<file path="config.mk">
export PLATFORM = asap7
export DESIGN_NAME = light_scheduler
export DESIGN_NICKNAME = d
export VERILOG_FILES = /design/src/rtl/light_scheduler.sv
export SDC_FILE = /design/constraint.sdc
export NUM_CORES = 1
export LEC_CHECK = 0
export ABC_AREA = 1
export BUFFER_PORTS_ARGS = -buffer_cell BUFx4_ASAP7_75t_R
export CAP_MARGIN = 20
export CORE_MARGIN = 1.5
export CORE_UTILIZATION = 29
export CORNER = TC
export CTS_CLUSTER_DIAMETER = 8
export DETAILED_ROUTE_END_ITERATION = 7
export PLACE_DENSITY = 0.51
export SYNTH_ARGS = -nofsm -noshare
export SYNTH_HDL_FRONTEND = slang
export SYNTH_SLANG_ARGS = --single-unit
</file>
<file path="constraint.sdc">
# times in ps, capacitances in fF
create_clock -name i_clk_1hz -period 2010 [get_ports i_clk_1hz]
set_input_delay 0 -clock i_clk_1hz [delete_from_list [all_inputs] [get_ports i_clk_1hz]]
set_output_delay 0 -clock i_clk_1hz [all_outputs]
set_load 2 [all_outputs]
</file>
<file path="src/rtl/light_scheduler.sv">
// light_scheduler: turns RTC hours/minutes into a ramped LED brightness target.
// A daily on/off window (optionally wrapping midnight) decides whether the
// lights are wanted; brightness then walks toward full-on or off by a fixed
// step on every 1 Hz tick instead of switching abruptly.
module light_scheduler #(
  parameter int STEP      = 64,
  parameter int MAX_LEVEL = 255
) (
  input  logic       i_clk_1hz,
  input  logic       i_rst,
  input  logic [5:0] i_hours,
  input  logic [5:0] i_minutes,
  input  logic [5:0] i_on_hour,
  input  logic [5:0] i_on_minute,
  input  logic [5:0] i_off_hour,
  input  logic [5:0] i_off_minute,
  input  logic       i_enable,
  input  logic       i_force_on,
  output logic [7:0] o_brightness,
  output logic [1:0] o_state,
  output logic       o_lights_on,
  output logic       o_cfg_err
);

  typedef enum logic [1:0] {
    ST_OFF       = 2'd0,
    ST_RAMP_UP   = 2'd1,
    ST_ON        = 2'd2,
    ST_RAMP_DOWN = 2'd3
  } state_t;

  localparam logic [8:0] STEP_9 = 9'(STEP);
  localparam logic [8:0] MAX_9  = 9'(MAX_LEVEL);
  localparam logic [7:0] STEP_8 = 8'(STEP);
  localparam logic [7:0] MAX_8  = 8'(MAX_LEVEL);

  // Minutes since midnight; 11 bits holds 0..1439 for legal inputs.
  function automatic logic [10:0] to_minutes(input logic [5:0] h, input logic [5:0] m);
    return ({5'd0, h} * 11'd60) + {5'd0, m};
  endfunction

  // A time field pair is illegal when hours exceed 23 or minutes exceed 59.
  function automatic logic time_bad(input logic [5:0] h, input logic [5:0] m);
    return (h > 6'd23) || (m > 6'd59);
  endfunction

  state_t      state_r;
  state_t      next_state_s;
  logic [7:0]  next_b_s;
  logic [10:0] t_now_s;
  logic [10:0] t_on_s;
  logic [10:0] t_off_s;
  logic        cfg_err_s;
  logic        win_s;
  logic        active_s;
  logic [8:0]  sum_s;
  logic [7:0]  up_s;
  logic [7:0]  down_s;

  assign t_now_s   = to_minutes(i_hours, i_minutes);
  assign t_on_s    = to_minutes(i_on_hour, i_on_minute);
  assign t_off_s   = to_minutes(i_off_hour, i_off_minute);
  assign cfg_err_s = time_bad(i_hours, i_minutes) ||
                     time_bad(i_on_hour, i_on_minute) ||
                     time_bad(i_off_hour, i_off_minute);

  // Window membership; an inverted window wraps past midnight, an empty one never matches.
  always_comb begin
    win_s = 1'b0;
    if (t_on_s < t_off_s) begin
      win_s = (t_now_s >= t_on_s) && (t_now_s < t_off_s);
    end else if (t_on_s > t_off_s) begin
      win_s = (t_now_s >= t_on_s) || (t_now_s < t_off_s);
    end else begin
      win_s = 1'b0;
    end
  end

  // Force overrides both the enable and a bad configuration.
  assign active_s = i_force_on || (i_enable && win_s && !cfg_err_s);

  // One step toward full-on (saturating in 9 bits) and toward off (clamped at 0).
  assign sum_s  = {1'b0, o_brightness} + STEP_9;
  assign up_s   = (sum_s > MAX_9) ? MAX_8 : sum_s[7:0];
  assign down_s = (o_brightness >= STEP_8) ? (o_brightness - STEP_8) : 8'd0;

  // Next state and brightness; a direction change costs one tick with no step.
  always_comb begin
    next_state_s = state_r;
    next_b_s     = o_brightness;
    case (state_r)
      ST_OFF: begin
        if (active_s) begin
          next_state_s = ST_RAMP_UP;
        end else begin
          next_state_s = ST_OFF;
        end
      end
      ST_RAMP_UP: begin
        if (!active_s) begin
          next_state_s = ST_RAMP_DOWN;
        end else begin
          next_b_s = up_s;
          if (up_s == MAX_8) begin
            next_state_s = ST_ON;
          end else begin
            next_state_s = ST_RAMP_UP;
          end
        end
      end
      ST_ON: begin
        next_b_s = MAX_8;
        if (!active_s) begin
          next_state_s = ST_RAMP_DOWN;
        end else begin
          next_state_s = ST_ON;
        end
      end
      ST_RAMP_DOWN: begin
        if (active_s) begin
          next_state_s = ST_RAMP_UP;
        end else begin
          next_b_s = down_s;
          if (down_s == 8'd0) begin
            next_state_s = ST_OFF;
          end else begin
            next_state_s = ST_RAMP_DOWN;
          end
        end
      end
      default: begin
        next_state_s = ST_OFF;
        next_b_s     = 8'd0;
      end
    endcase
  end

  // Register FSM state and all outputs; lights_on tracks the brightness being written.
  always_ff @(posedge i_clk_1hz or posedge i_rst) begin
    if (i_rst) begin
      state_r      <= ST_OFF;
      o_brightness <= 8'd0;
      o_lights_on  <= 1'b0;
      o_cfg_err    <= 1'b0;
    end else begin
      state_r      <= next_state_s;
      o_brightness <= next_b_s;
      o_lights_on  <= (next_b_s != 8'd0);
      o_cfg_err    <= cfg_err_s;
    end
  end

  assign o_state = state_r;

endmodule

</file>
# == After elaboration in Yosys (flattened, before gate mapping) ==
# Index checks and enable logic that the tools add are counted.
# totals
regBits,12
input_bits,40
out_inout_bits,12
wordCells,56
# classes
add_sub_neg,5
n_mul,3
magnitude_cmp,12
n_eq_ne,4
mux,14
n_reduce_logical,14
# ops
operator,n
11-bit by 6-bit adder with 11-bit output,3
8-bit two-way mux,4
"6-bit by 4-bit multiplier with 9-bit output, second input constant",3
8-bit case mux with 3 select lines,1
11-bit less-than comparator,2
"6-bit by 5-bit greater-than comparator with 1-bit output, second input constant",3
"6-bit greater-than comparator, second input constant",3
11-bit greater-or-equal comparator,1
11-bit greater-than comparator,1
"8-bit by 7-bit adder with 9-bit output, second input constant",1
"9-bit by 8-bit greater-than comparator with 1-bit output, second input constant",1
"8-bit equality test, second input constant",1
"8-bit by 7-bit greater-or-equal comparator with 1-bit output, second input constant",1
8-bit logical NOT,1
2-bit two-way mux,4
2-bit case mux with 4 select lines,1
8-bit nonzero test,1
"8-bit by 7-bit subtractor with 8-bit output, second input constant",1
1-bit logical OR,7
"2-bit equality test, second input constant",2
1-bit two-way mux,4
1-bit logical AND,3
"2-bit by 1-bit equality test with 1-bit output, second input constant",1
2-bit logical NOT,1
1-bit logical NOT,1

# == Longest topological paths before layout ==
# Gate-level depths: netlist of run 1.
# logic_depth
ltp_word,12
depth_mapped,28

# == Worst setup path after synthesis of run 1 ==
# Ideal clock, no wire load.
# synth_timing
path_type,in2reg
from,input port i_hours[3]
to,register o_lights_on
setup_ps,21.3
arrival_ps,682.3
setup_slack_ps,1306.4
path_stages,24
path_buffers,1
cell_sequence,BUFx2 INVx1 FAx1 FAx1 INVx1 FAx1 INVx1 FAx1 INVx1 AND2x2 INVx1 OR3x1 NAND2x1 OA21x2 AOI21x1 OAI21x1 AOI21x1 AOI21x1 AOI21x1 OAI21x1 AOI21x1 NAND2x1 NOR2x1 NAND2x2
# synth_via
elab_chain_cells,12
elab_cells_between_ends,20
cone_classes,add/sub: 1; mul: 1; order compare: 3; mux: 5; reduce/logical: 10
# synth_lines
element,line_no,rtl
from (decl),11,"input logic [5:0] i_hours,"
6-bit by 4-bit multiplier with 9-bit output,39,"return ({5'd0, h} * 11'd60) + {5'd0, m};"
11-bit by 6-bit adder with 11-bit output,39,
11-bit greater-or-equal comparator / 11-bit less-than comparator (equally long branches),"71, 73",
1-bit logical OR,73,win_s = (t_now_s >= t_on_s) || (t_now_s < t_off_s);
1-bit two-way mux,72,end else if (t_on_s > t_off_s) begin
1-bit two-way mux,70,if (t_on_s < t_off_s) begin
1-bit logical AND,80,assign active_s = i_force_on || (i_enable && win_s && !cfg_err_s);
1-bit logical AND (*),80,
1-bit logical OR (*),80,
"8-bit two-way mux, on equally long branches","120, 100",
8-bit case mux with 3 select lines (*),91,case (state_r)
8-bit nonzero test (*),148,o_lights_on <= (next_b_s != 8'd0);
to (signal assigned),148,
to (decl),21,"output logic o_lights_on,"
# Mark *: on every way between the ends. The rest lies on a longest branch, timed or not.

# == Final worst setup path of run 1 ==
# layout_timing
from,input port i_off_hour[0]
to,register o_lights_on
# layout_via
elab_chain_cells,12
elab_cells_between_ends,20
cone_classes,add/sub: 1; mul: 1; order compare: 4; mux: 5; reduce/logical: 9
# layout_lines
element,line_no,rtl
from (decl),15,"input logic [5:0] i_off_hour,"
6-bit by 4-bit multiplier with 9-bit output,39,
11-bit by 6-bit adder with 11-bit output,39,
11-bit less-than comparator,"71, 73",
1-bit logical OR,73,
1-bit two-way mux,72,
1-bit two-way mux,70,
1-bit logical AND,80,
1-bit logical AND (*),80,
1-bit logical OR (*),80,
"8-bit two-way mux, on equally long branches","120, 100",
8-bit case mux with 3 select lines (*),91,
8-bit nonzero test (*),148,
# Marked as above.

==> impl_metrics.csv, run 1 <==
group,metric,value,unit
critical_path,rr_endpoint,"o_state[0]",
detailed_routing,m2_length,441,µm
detailed_routing,routed_wl,1038,µm
yosys,synthFlopType,"DFFASRHQNx1",
grt,grt_remaining_overflow,0,
critical_path,worst-path-max-fanout,11,
die,die_area,283.9,µm²
grt,grt_max_degree,13,
sta,setup_tns,0,ps
cts,cts_resized,0,
hold_path,hold_class,"in -> reg",
sta,tightest_slew,216.8,ps
outcome,status,"finished, final reports clean",
cts,cts_tree,"done",
sta,skew,1.813,ps
detailed_routing,routed_via_density,5.893,
critical_path,end_kind,"register",
hold_path,hold_path_depth,4,
cells_and_area,antennaDiodeCount,0,
cells_and_area,utilization,0.3430,
yosys,synth_async_sr_flop_share,1.000,
detailed_routing,route.m3.wl,506,µm
critical_path,rrSetupSlack,1725,ps
detailed_routing,ant_nets,0,
detailed_routing,drc_errors,0,
flow_run,maxCapViolCount,0,
yosys,syn_inst,514,
hold_path,min_to,"o_cfg_err",
placed_design,routabilityCongestion,0.5528,
placed_design,placed_cell_area,63.55,µm²
grt,grt_pass1_vias,3810,
critical_path,worst_r2r_path_depth,9,
critical_path,cp-start-kind,"input pin",
detailed_routing,drt_iter0_drc,82,
yosys,avgSynthCellArea,0.1082,µm²
critical_path,reg2reg_from,"o_brightness[7]",
placed_design,port_buffers,51,
die,core,186.6,µm²
sta,setup_viol,0,
sta,max-slew-margin-rel,0.3224,
critical_path,worstPathArrival,798,ps
cells_and_area,post-route-cell-area,64.01,µm²
die,rows,50,
sta,drv_slew,0,
placed_design,dp_hpwl,973.3,µm
die,die_x,16.85,µm
critical_path,path_class,"in -> reg",
die,fp.dieH,16.85,µm
yosys,synthDistinctLibCells,40,
sta,hold_viol_final,0,
grt,grt_pass1_wl,1738,µm
cells_and_area,fin_cells,673,
sta,max_freq,1303,MHz
yosys,syn-cell-area,55.62,µm²
yosys,ys_ff_latch,12,
cts,clk_pin_slew_worst_paths,15,ps
cts,cts_sinks,12,
die,start_util,0.2980,
cts,cts-root-buf,"BUFx4",
cells_and_area,areaGrowthSynthToFinish,15.07,%
detailed_routing,top_layer_used,"M5",
detailed_routing,num_vias,3966,
sta,rsz0062_at_grt,"false",
cts,clk_latency,48,ps
hold_path,min-delay-start,"i_on_hour[5]",
cells_and_area,nNetsFinal,646,
detailed_routing,detail_route.wl_per_cell,1.542,µm
placed_design,dp.cells,668,
die,ios,52,
grt,grt.total_usage,0.04515,
detailed_routing,m4WireLength,59,µm
sta,fin_crit_sh,0.3817,
sta,min_period,767.3,ps
power,power.density,2281,nW/µm²
yosys,yosysWarnings,1,
cts,postCtsSetupRepairBufs,0,
critical_path,required,2040,ps
detailed_routing,dr.pass1.iters,3,
power,leakagePower,42.65,nW
cts,holdBufCountCts,2,
yosys,ys_seq_area_frac,0.08178,
power,ir_worst_vdd,0.5022,mV
cells_and_area,drive_gt1_frac,0.2740,
cts,htree_levels,1,
cts,numCtsBuffers,3,
cts,ctsLongestPathBuffers,2,
## sequential cells by signal, indices dropped and copies added, names as in the netlist
signal	count
o_cfg_err	1
o_state	2
o_lights_on	1
o_brightness	8
## how the worst max path moves through the flow
stage,startpoint,endpoint,slack [ps],cells after the start
after floorplan,i_hours[3],o_lights_on,1306,24
after global placement,i_off_hour[0],o_lights_on,1215,24
after detailed placement,i_off_hour[0],o_lights_on,1191,24
after CTS,i_off_hour[0],o_lights_on,1243,24
after global routing,i_off_hour[0],o_lights_on,1208,25
final,i_off_hour[0],o_lights_on,1243,24
## report_power, final
group          switching [mW]  internal, mW  total (mW)
clock network         0.00216       0.00269     0.00485
registers             0.00312        0.0103      0.0134
logic                  0.0729        0.0548       0.128
total                  0.0782        0.0677       0.146
## per-layer routing
layer,track usage,vias up
M7,0,-
M6,0,0
M5,0.009551,0
M4,0.008691,30
M3,0.08945,122
M2,0.1101,2173
M1,-,1641
## cells in the final DEF (no fill, tap or decap), drive strengths merged, types with 5 or more instances in the layout
master | Yosys | final
NOR2 | 54 | 54
MAJ | 5 | 5
OA21 | 11 | 11
FA | 31 | 31
TIEHI | 1 | 12
OAI21 | 41 | 41
OR2 | 6 | 6
NAND3 | 8 | 8
NAND2 | 76 | 76
AOI21 | 44 | 44
BUF | 8 | 56
AO21 | 12 | 12
DFFASRHQN | 12 | 12
XOR2 | 32 | 32
OR3 | 8 | 8
AND2 | 16 | 16
XNOR2 | 12 | 12
INV | 110 | 110
## synthesized netlist by cell type, types with 2 or more instances
master	instances	area, µm²
INVx1	103	4.505
NAND2x1	68	5.949
NOR2x1	54	4.724
AOI21x1	44	5.132
OAI21x1	41	4.782
FAx1	31	6.328
XOR2x2	30	4.811
AND2x2	16	1.400
AO21x1	12	1.050
DFFASRHQNx1	12	4.549
OA21x2	11	1.123
XNOR2x2	11	1.764
NAND2x2	8	1.166
NAND3x1	8	1.283
OR3x1	8	0.6998
OR2x2	6	0.5249
AND3x1	4	0.3499
BUFx2	4	0.2916
INVx2	4	0.2333
MAJx2	4	0.5249
OA211x2	4	0.4666
AND4x1	3	0.3062
AO22x1	3	0.3937
BUFx3	3	0.2624
OR4x1	3	0.3062
AND5x1	2	0.2333
AOI22x1	2	0.2916
NOR3x1	2	0.3208
XOR2x1	2	0.3499
## per-stage QoR
step	power [mW]	worst slack, ps	hold WS, ps
finish	0.1460	1243	15.54
global placement	0.1416	1215	35.09
detailed placement	0.1422	1191	35.61
global route	0.1540	1208	17.31
floorplan	0.1263	1306	3.602
CTS	0.1473	1243	15.48
## worst max-delay path, cell delays in order
cell and delay (ps):
BUFx4 34, FAx1 134, NAND3x1 79, AOI21x1 24, OAI21x1 27, AND2x2 29
FAx1 106, XOR2x2 56, OAI21x1 12, NOR2x1 22, INVx1 16, AOI21x1 17
AOI21x1 19, OAI21x1 12, AOI21x1 12, NOR2x1 13, OAI21x1 12, OAI21x1 10
AOI21x1 37, OAI21x1 47, AOI21x1 23, NAND2x1 17, NOR2x1 16, NAND2x2 15
## layout make-up
cell class                 instances  area [µm²]
tap                              100       2.916
inverter                         110       5.059
clock buffer                       3      0.3062
multi-input combinational        383       45.30
tie                               12      0.5249
fill                             959       122.6
sequential                        12       4.549
timing repair buffer              53       5.351
## logic make-up after synthesis
family | synth area share
fa+ha+maj | 0.1258
flops | 0.08178
simple gates | 0.3177
other cells | 0.0007864
xor+xnor | 0.1277
compound gates | 0.2433
buf+inv | 0.1030
No activity file was read; power rests on OpenSTA's default activity.
==> run 2, diff against run 1 <==
--- a/config.mk
+++ b/config.mk
@@ -13,7 +13,7 @@
 export CORNER = TC
 export CTS_CLUSTER_DIAMETER = 8
 export DETAILED_ROUTE_END_ITERATION = 7
-export PLACE_DENSITY = 0.51
+export PLACE_DENSITY = 0.53
 export SYNTH_ARGS = -nofsm -noshare
 export SYNTH_HDL_FRONTEND = slang
 export SYNTH_SLANG_ARGS = --single-unit
==> constraint.sdc (replaced) <==
# times in ps, capacitances in fF
create_clock -name i_clk_1hz -period 667 [get_ports i_clk_1hz]
set_input_delay 0 -clock i_clk_1hz [delete_from_list [all_inputs] [get_ports i_clk_1hz]]
set_output_delay 0 -clock i_clk_1hz [all_outputs]
set_load 2 [all_outputs]
==> run 2 against run 1 <==
Routed wire length increased by 0.67%. Cell count increased by 3.4%. Sequential power increased to 3.0 times the previous value. Highest routed layer unchanged. Critical path type unchanged. Sequential cell count unchanged. Worst hold slack got worse by 0.45 ps. Clock-buffer cell count unchanged.
==> impl_metrics.csv, run 2 (synthesized netlist as in run 1, its figures left out) <==
group,metric,value,unit
sta,fin_crit_sh,0.9436,
critical_path,required,698,ps
die,rows,50,
cells_and_area,mostFrequentLayoutCells,"INVx1, NAND2x1, NOR2x1, BUFx4, AOI21x1",
sta,max_freq,1589,MHz
critical_path,worstPathArrival,660,ps
cts,htree_levels,1,
sta,max-slew-margin-rel,0.5315,
die,die_x,16.85,µm
cts,numCtsBuffers,3,
detailed_routing,routed_wl,1045,µm
sta,min_period,629.4,ps
die,ios,52,
cells_and_area,regMostFlops,"o_brightness",
detailed_routing,dr.pass1.iters,4,
cells_and_area,layout_commonest_cell,"INVx1",
sta,setup_viol,0,
placed_design,port_buffers,51,
cells_and_area,utilization,0.3545,
sta,drv_slew,0,
cells_and_area,largest_reg_flops,8,
flow_run,maxCapViolCount,0,
cells_and_area,areaGrowthSynthToFinish,18.92,%
sta,hold_viol_final,0,
power,ir_worst_vdd,1.442,mV
placed_design,routabilityCongestion,0.5527,
detailed_routing,ant_nets,0,
grt,grt.total_usage,0.04711,
hold_path,hold_class,"in -> async",
cells_and_area,multi_input_area,45.30,µm²
die,start_util,0.2980,
cts,ctsLongestPathBuffers,2,
grt,grt_pass1_vias,4189,
die,fp.dieH,16.85,µm
cts,clk_pin_slew_worst_paths,16,ps
cells_and_area,nNetsFinal,669,
placed_design,dp_hpwl,1005,µm
sta,skew,2.090,ps
die,core,186.6,µm²
power,power.total,453.2,µW
detailed_routing,drc_errors,0,
sta,tightest_slew,149.9,ps
detailed_routing,detail_route.wl_per_cell,1.501,µm
cts,clk_latency,48,ps
cts,cts-root-buf,"BUFx4",
cells_and_area,antennaDiodeCount,0,
cells_and_area,seqCellArea,4.549,µm²
sta,timing.hold.ws,15.08,ps
grt,grt_pass1_wl,1840,µm
cts,cts_tree,"done",
power,leakagePower,45.31,nW
cells_and_area,drive_gt1_frac,0.3121,
outcome,status,"finished, final reports clean",
cells_and_area,fill_cells,962,
detailed_routing,drt_iter0_drc,58,
sta,rsz0062_at_grt,"false",
grt,grt_remaining_overflow,0,
cts,cts_sinks,12,
detailed_routing,routed_via_density,5.789,
detailed_routing,num_vias,4029,
grt,grt_max_degree,13,
critical_path,worst-path-max-fanout,9,
die,die_area,283.9,µm²
power,power.density,6851,nW/µm²
critical_path,cp-start-kind,"input pin",
critical_path,path_class,"in -> reg",
sta,setup_tns,0,ps
critical_path,end_kind,"register",
-- run 2: cell types whose count changed in the layout (fill, tap and decap cells not counted) --
cell	before	now
BUFx3	0	23
INVx1	103	97
INVx5	1	2
INVx2	4	9
-- run 2: report_power, final --
| part | internal, mW | leakage [nW] | total, mW | switching [mW] |
|---|---|---|---|---|
| clock network | 0.00809 | 0.358 | 0.0145 | 0.00644 |
| registers | 0.0310 | 2.37 | 0.0402 | 0.00920 |
| logic | 0.176 | 42.6 | 0.398 | 0.223 |
| total | 0.215 | 45.3 | 0.453 | 0.238 |
-- run 2: timing repair --
| action | 4_1_cts | 5_1_grt |
|---|---|---|
| setup buffers | 0 | 5 |
| pin swaps | 1 | 3 |
| gates resized for setup | 0 | 1 |
| endpoints found under the setup margin | 1 | 3 |
| endpoints found under the hold margin | 12 | 0 |
| hold buffers | 2 | 0 |
-- run 2: critical path: stages --
cell and delay, ps:
BUFx4 33, INVx2 18, FAx1 65, FAx1 66
INVx1 29, FAx1 23, INVx1 19, FAx1 50
BUFx3 28, NOR2x1 18, INVx1 18, OAI21x1 14
NAND2x1 21, AND2x2 25, NOR2x1 16, NAND2x1 18
NAND2x1 11, NOR2x1 13, OAI21x1 12, OAI21x1 10
AOI21x1 26, BUFx3 33, NAND2x2 19, NAND2x1 18
NAND2x2 18, NOR3x2 18, NAND2x2 13
-- run 2: final timing paths --
path / from / slack (ps) / cells after the start / endpoint
worst min-delay path: i_rst / 15 / 4 / o_brightness[0]
min in group i_clk_1hz: i_off_hour[5] / 16 / 4 / o_cfg_err
worst max-delay path: i_off_hour[1] / 38 / 27 / o_lights_on
worst max register to register: o_brightness[7] / 385 / 9 / o_state[0]
worst min register to register: o_brightness[5] / 80 / 2 / o_brightness[5]
max in group asynchronous: i_rst / 630 / 4 / o_brightness[4]
-- run 2: final cells by class --
| class | count | area share |
|---|---|---|
| tie cells | 12 | 0.007935 |
| multi-input cells | 383 | 0.6848 |
| flip-flops and latches | 12 | 0.06877 |
| well taps | 100 | 0.04408 |
| inverters | 110 | 0.07847 |
| clock buffers | 3 | 0.004629 |
| repair buffers | 76 | 0.1113 |
-- run 2: through the flow --
stage          std cells  worst slack [ps]  cell area (µm²)
3_3_place_gp         686            -38.85            65.25
3_5_place_dp         686            -53.93            65.25
6_report             696             37.60            66.15
5_1_grt              696            0.3131            66.15
2_1_floorplan        525            0.8361            56.41
4_1_cts              691             3.937            65.70
-- run 2: per-layer routing --
metal  routed length (µm)  vias to the layer above  part of all wire  global-route usage
M5                     47                        0             0.045             0.01254
M6                      0                        0                 0                   0
M2                    392                     2189              0.38             0.09787
M7                      0                        -                 0                   0
M4                     39                       37             0.037            0.007035
M3                    565                      115              0.54              0.1074
M1                      -                     1688                 -                   -
==> run 3, diff against run 2 <==
--- a/config.mk
+++ b/config.mk
@@ -8,12 +8,12 @@
 export ABC_AREA = 1
 export BUFFER_PORTS_ARGS = -buffer_cell BUFx4_ASAP7_75t_R
 export CAP_MARGIN = 20
-export CORE_MARGIN = 1.5
 export CORE_UTILIZATION = 29
 export CORNER = TC
 export CTS_CLUSTER_DIAMETER = 8
 export DETAILED_ROUTE_END_ITERATION = 7
 export PLACE_DENSITY = 0.53
+export REMOVE_ABC_BUFFERS = 1
 export SYNTH_ARGS = -nofsm -noshare
 export SYNTH_HDL_FRONTEND = slang
 export SYNTH_SLANG_ARGS = --single-unit
==> run 3 against run 2 <==
Largest power group unchanged. Cell count rose by 1.6%. Total power rose by 1.5%. Non-clock buffer count rose by 10. Critical path type unchanged. Fmax rose by 0.78%. Clock power rose by 40%. Utilization rose by 0.66 points.
==> impl_metrics.csv, run 3 (synthesized netlist as in run 1, its figures left out) <==
group,metric,value,unit
cts,cts-root-buf,"BUFx4",
detailed_routing,routed_wl,984,µm
detailed_routing,detail_route.wl_per_cell,1.392,µm
cts,numCtsBuffers,3,
cells_and_area,fin_cells,707,
placed_design,pre_cts_slack,-42.11,ps
cells_and_area,antennaDiodeCount,0,
cells_and_area,drive_gt1_frac,0.3147,
sta,skew,1.947,ps
critical_path,worst-path-max-fanout,8,
hold_path,hold_class,"in -> reg",
sta,tightest_slew,140.8,ps
cts,cts_sinks,12,
power,p_int,222.5,µW
critical_path,required,698,ps
die,start_util,0.2992,
placed_design,placed_cell_area,66.06,µm²
sta,fin_ws,42.45,ps
cells_and_area,layout_commonest_cell,"INVx1",
detailed_routing,ant_nets,0,
cells_and_area,largest_reg_flops,8,
die,core,185.9,µm²
cells_and_area,fill_cells,969,
placed_design,port_buffers,51,
die,rows,50,
placed_design,dp_hpwl,942.8,µm
cts,clk_latency,49,ps
flow_run,maxCapViolCount,0,
cts,clk_pin_slew_worst_paths,16,ps
sta,min_period,624.5,ps
detailed_routing,routed_via_density,5.765,
cts,cts_tree,"done",
cts,ctsLongestPathBuffers,2,
cells_and_area,areaGrowthSynthToFinish,20.68,%
power,p_clk_frac,0.044,
sta,fin_crit_sh,0.9364,
power,ir_worst_vdd,1.420,mV
die,die_area,251.2,µm²
sta,hold_viol_final,0,
detailed_routing,num_vias,4076,
power,pwr-share-seq,0.087,
placed_design,dp.cells,696,
detailed_routing,route.m3.wl,503,µm
critical_path,end_kind,"register",
critical_path,path_class,"in -> reg",
critical_path,cp-start-kind,"input pin",
sta,max_freq,1601,MHz
power,switchingPower,237.3,µW
cells_and_area,post-route-cell-area,67.13,µm²
detailed_routing,m2_length,402,µm
detailed_routing,drt_iter0_drc,87,
grt,grt_max_degree,13,
sta,rsz0062_at_grt,"false",
die,ios,52,
critical_path,worstPathArrival,655,ps
power,leakagePower,46.51,nW
detailed_routing,m4WireLength,61,µm
sta,drv_slew,0,
cells_and_area,mostFrequentLayoutCells,"INVx1, NAND2x1, NOR2x1, BUFx4, AOI21x1",
power,power.density,6851,nW/µm²
cells_and_area,regMostFlops,"o_brightness",
cells_and_area,utilization,0.3611,
sta,setup_tns,0,ps
sta,setup_viol,0,
die,die_x,15.85,µm
die,fp.dieH,15.85,µm
detailed_routing,drc_errors,0,
cells_and_area,nNetsFinal,679,
grt,grt_remaining_overflow,0,
placed_design,routabilityCongestion,0.5586,
power,power.share.switching,0.5160,
outcome,status,"finished, final reports clean",
cts,htree_levels,1,
grt,grt.total_usage,0.05017,
detailed_routing,dr.pass1.iters,2,
power,combPwrFrac,0.868,
cts,cts_resized,0,
sta,max-slew-margin-rel,0.5599,
grt,grt_pass1_wl,1733,µm
grt,grt_pass1_vias,4018,
-- run 3: layout make-up --
class,count,area (µm²),share of cell area
clock buffers,4,0.4811,0.007168
repair buffers,86,8.296,0.1236
tie cells,12,0.5249,0.007819
inverters,110,5.059,0.07537
flip-flops and latches,12,4.549,0.06777
well taps,100,2.916,0.04344
multi-input cells,383,45.30,0.6748
-- run 3: what timing repair did --
action,CTS,global route
endpoints found under the setup margin,0,3
hold buffers,2,0
endpoints found under the hold margin,12,0
setup buffers,0,5
-- run 3: metal layers --
layer	global-route usage	part of all wire	up-vias
M7	0	0	-
M6	0	0	0
M5	0.005783	0.016	0
M4	0.01002	0.062	17
M3	0.1060	0.51	134
M2	0.1193	0.41	2217
M1	-	-	1708
-- run 3: path summary, 6_finish.rpt --
check	from	depth (start not counted)	slack, ps	end
min in group asynchronous	i_rst	4	15	o_brightness[0]
hold reg to reg	o_brightness[5]	2	78	o_brightness[5]
max in group asynchronous	i_rst	4	630	o_brightness[3]
setup reg to reg	o_brightness[7]	9	382	o_state[0]
setup / recovery	i_off_hour[2]	27	42	o_lights_on
hold / removal	i_force_on	4	9	o_state[0]
-- run 3: critical path, stage by stage --
cell and delay (ps):
BUFx4 28, INVx1 20, FAx1 67, FAx1 65, INVx1 31, FAx1 26
INVx1 19, FAx1 51, BUFx3 27, NOR2x1 17, INVx1 17, OAI21x1 13
NAND2x1 21, AND2x2 25, NOR2x1 15, NAND2x1 17, NAND2x1 11, NOR2x1 13
OAI21x1 12, OAI21x1 10, AOI21x1 29, BUFx3 32, NAND2x2 18, NAND2x1 17
NAND2x2 18, NOR3x2 19, NAND2x2 11
-- run 3: through the flow --
stage / hold WS, ps / power, mW
final: 8.652 / 0.4599
after global routing: 12.57 / 0.4849
after detailed placement: 35.24 / 0.4391
after global placement: 35.11 / 0.4361
after CTS: 9.278 / 0.4598
after floorplan: 3.602 / 0.3770
-- run 3: power groups by stage --
stage,logic [mW],clock network [mW],registers [mW]
floorplan,0.338,0,0.0393
global placement,0.395,0,0.0407
detailed placement,0.399,0,0.0406
CTS,0.399,0.0206,0.0401
global route,0.423,0.0214,0.0409
finish,0.399,0.0203,0.0402
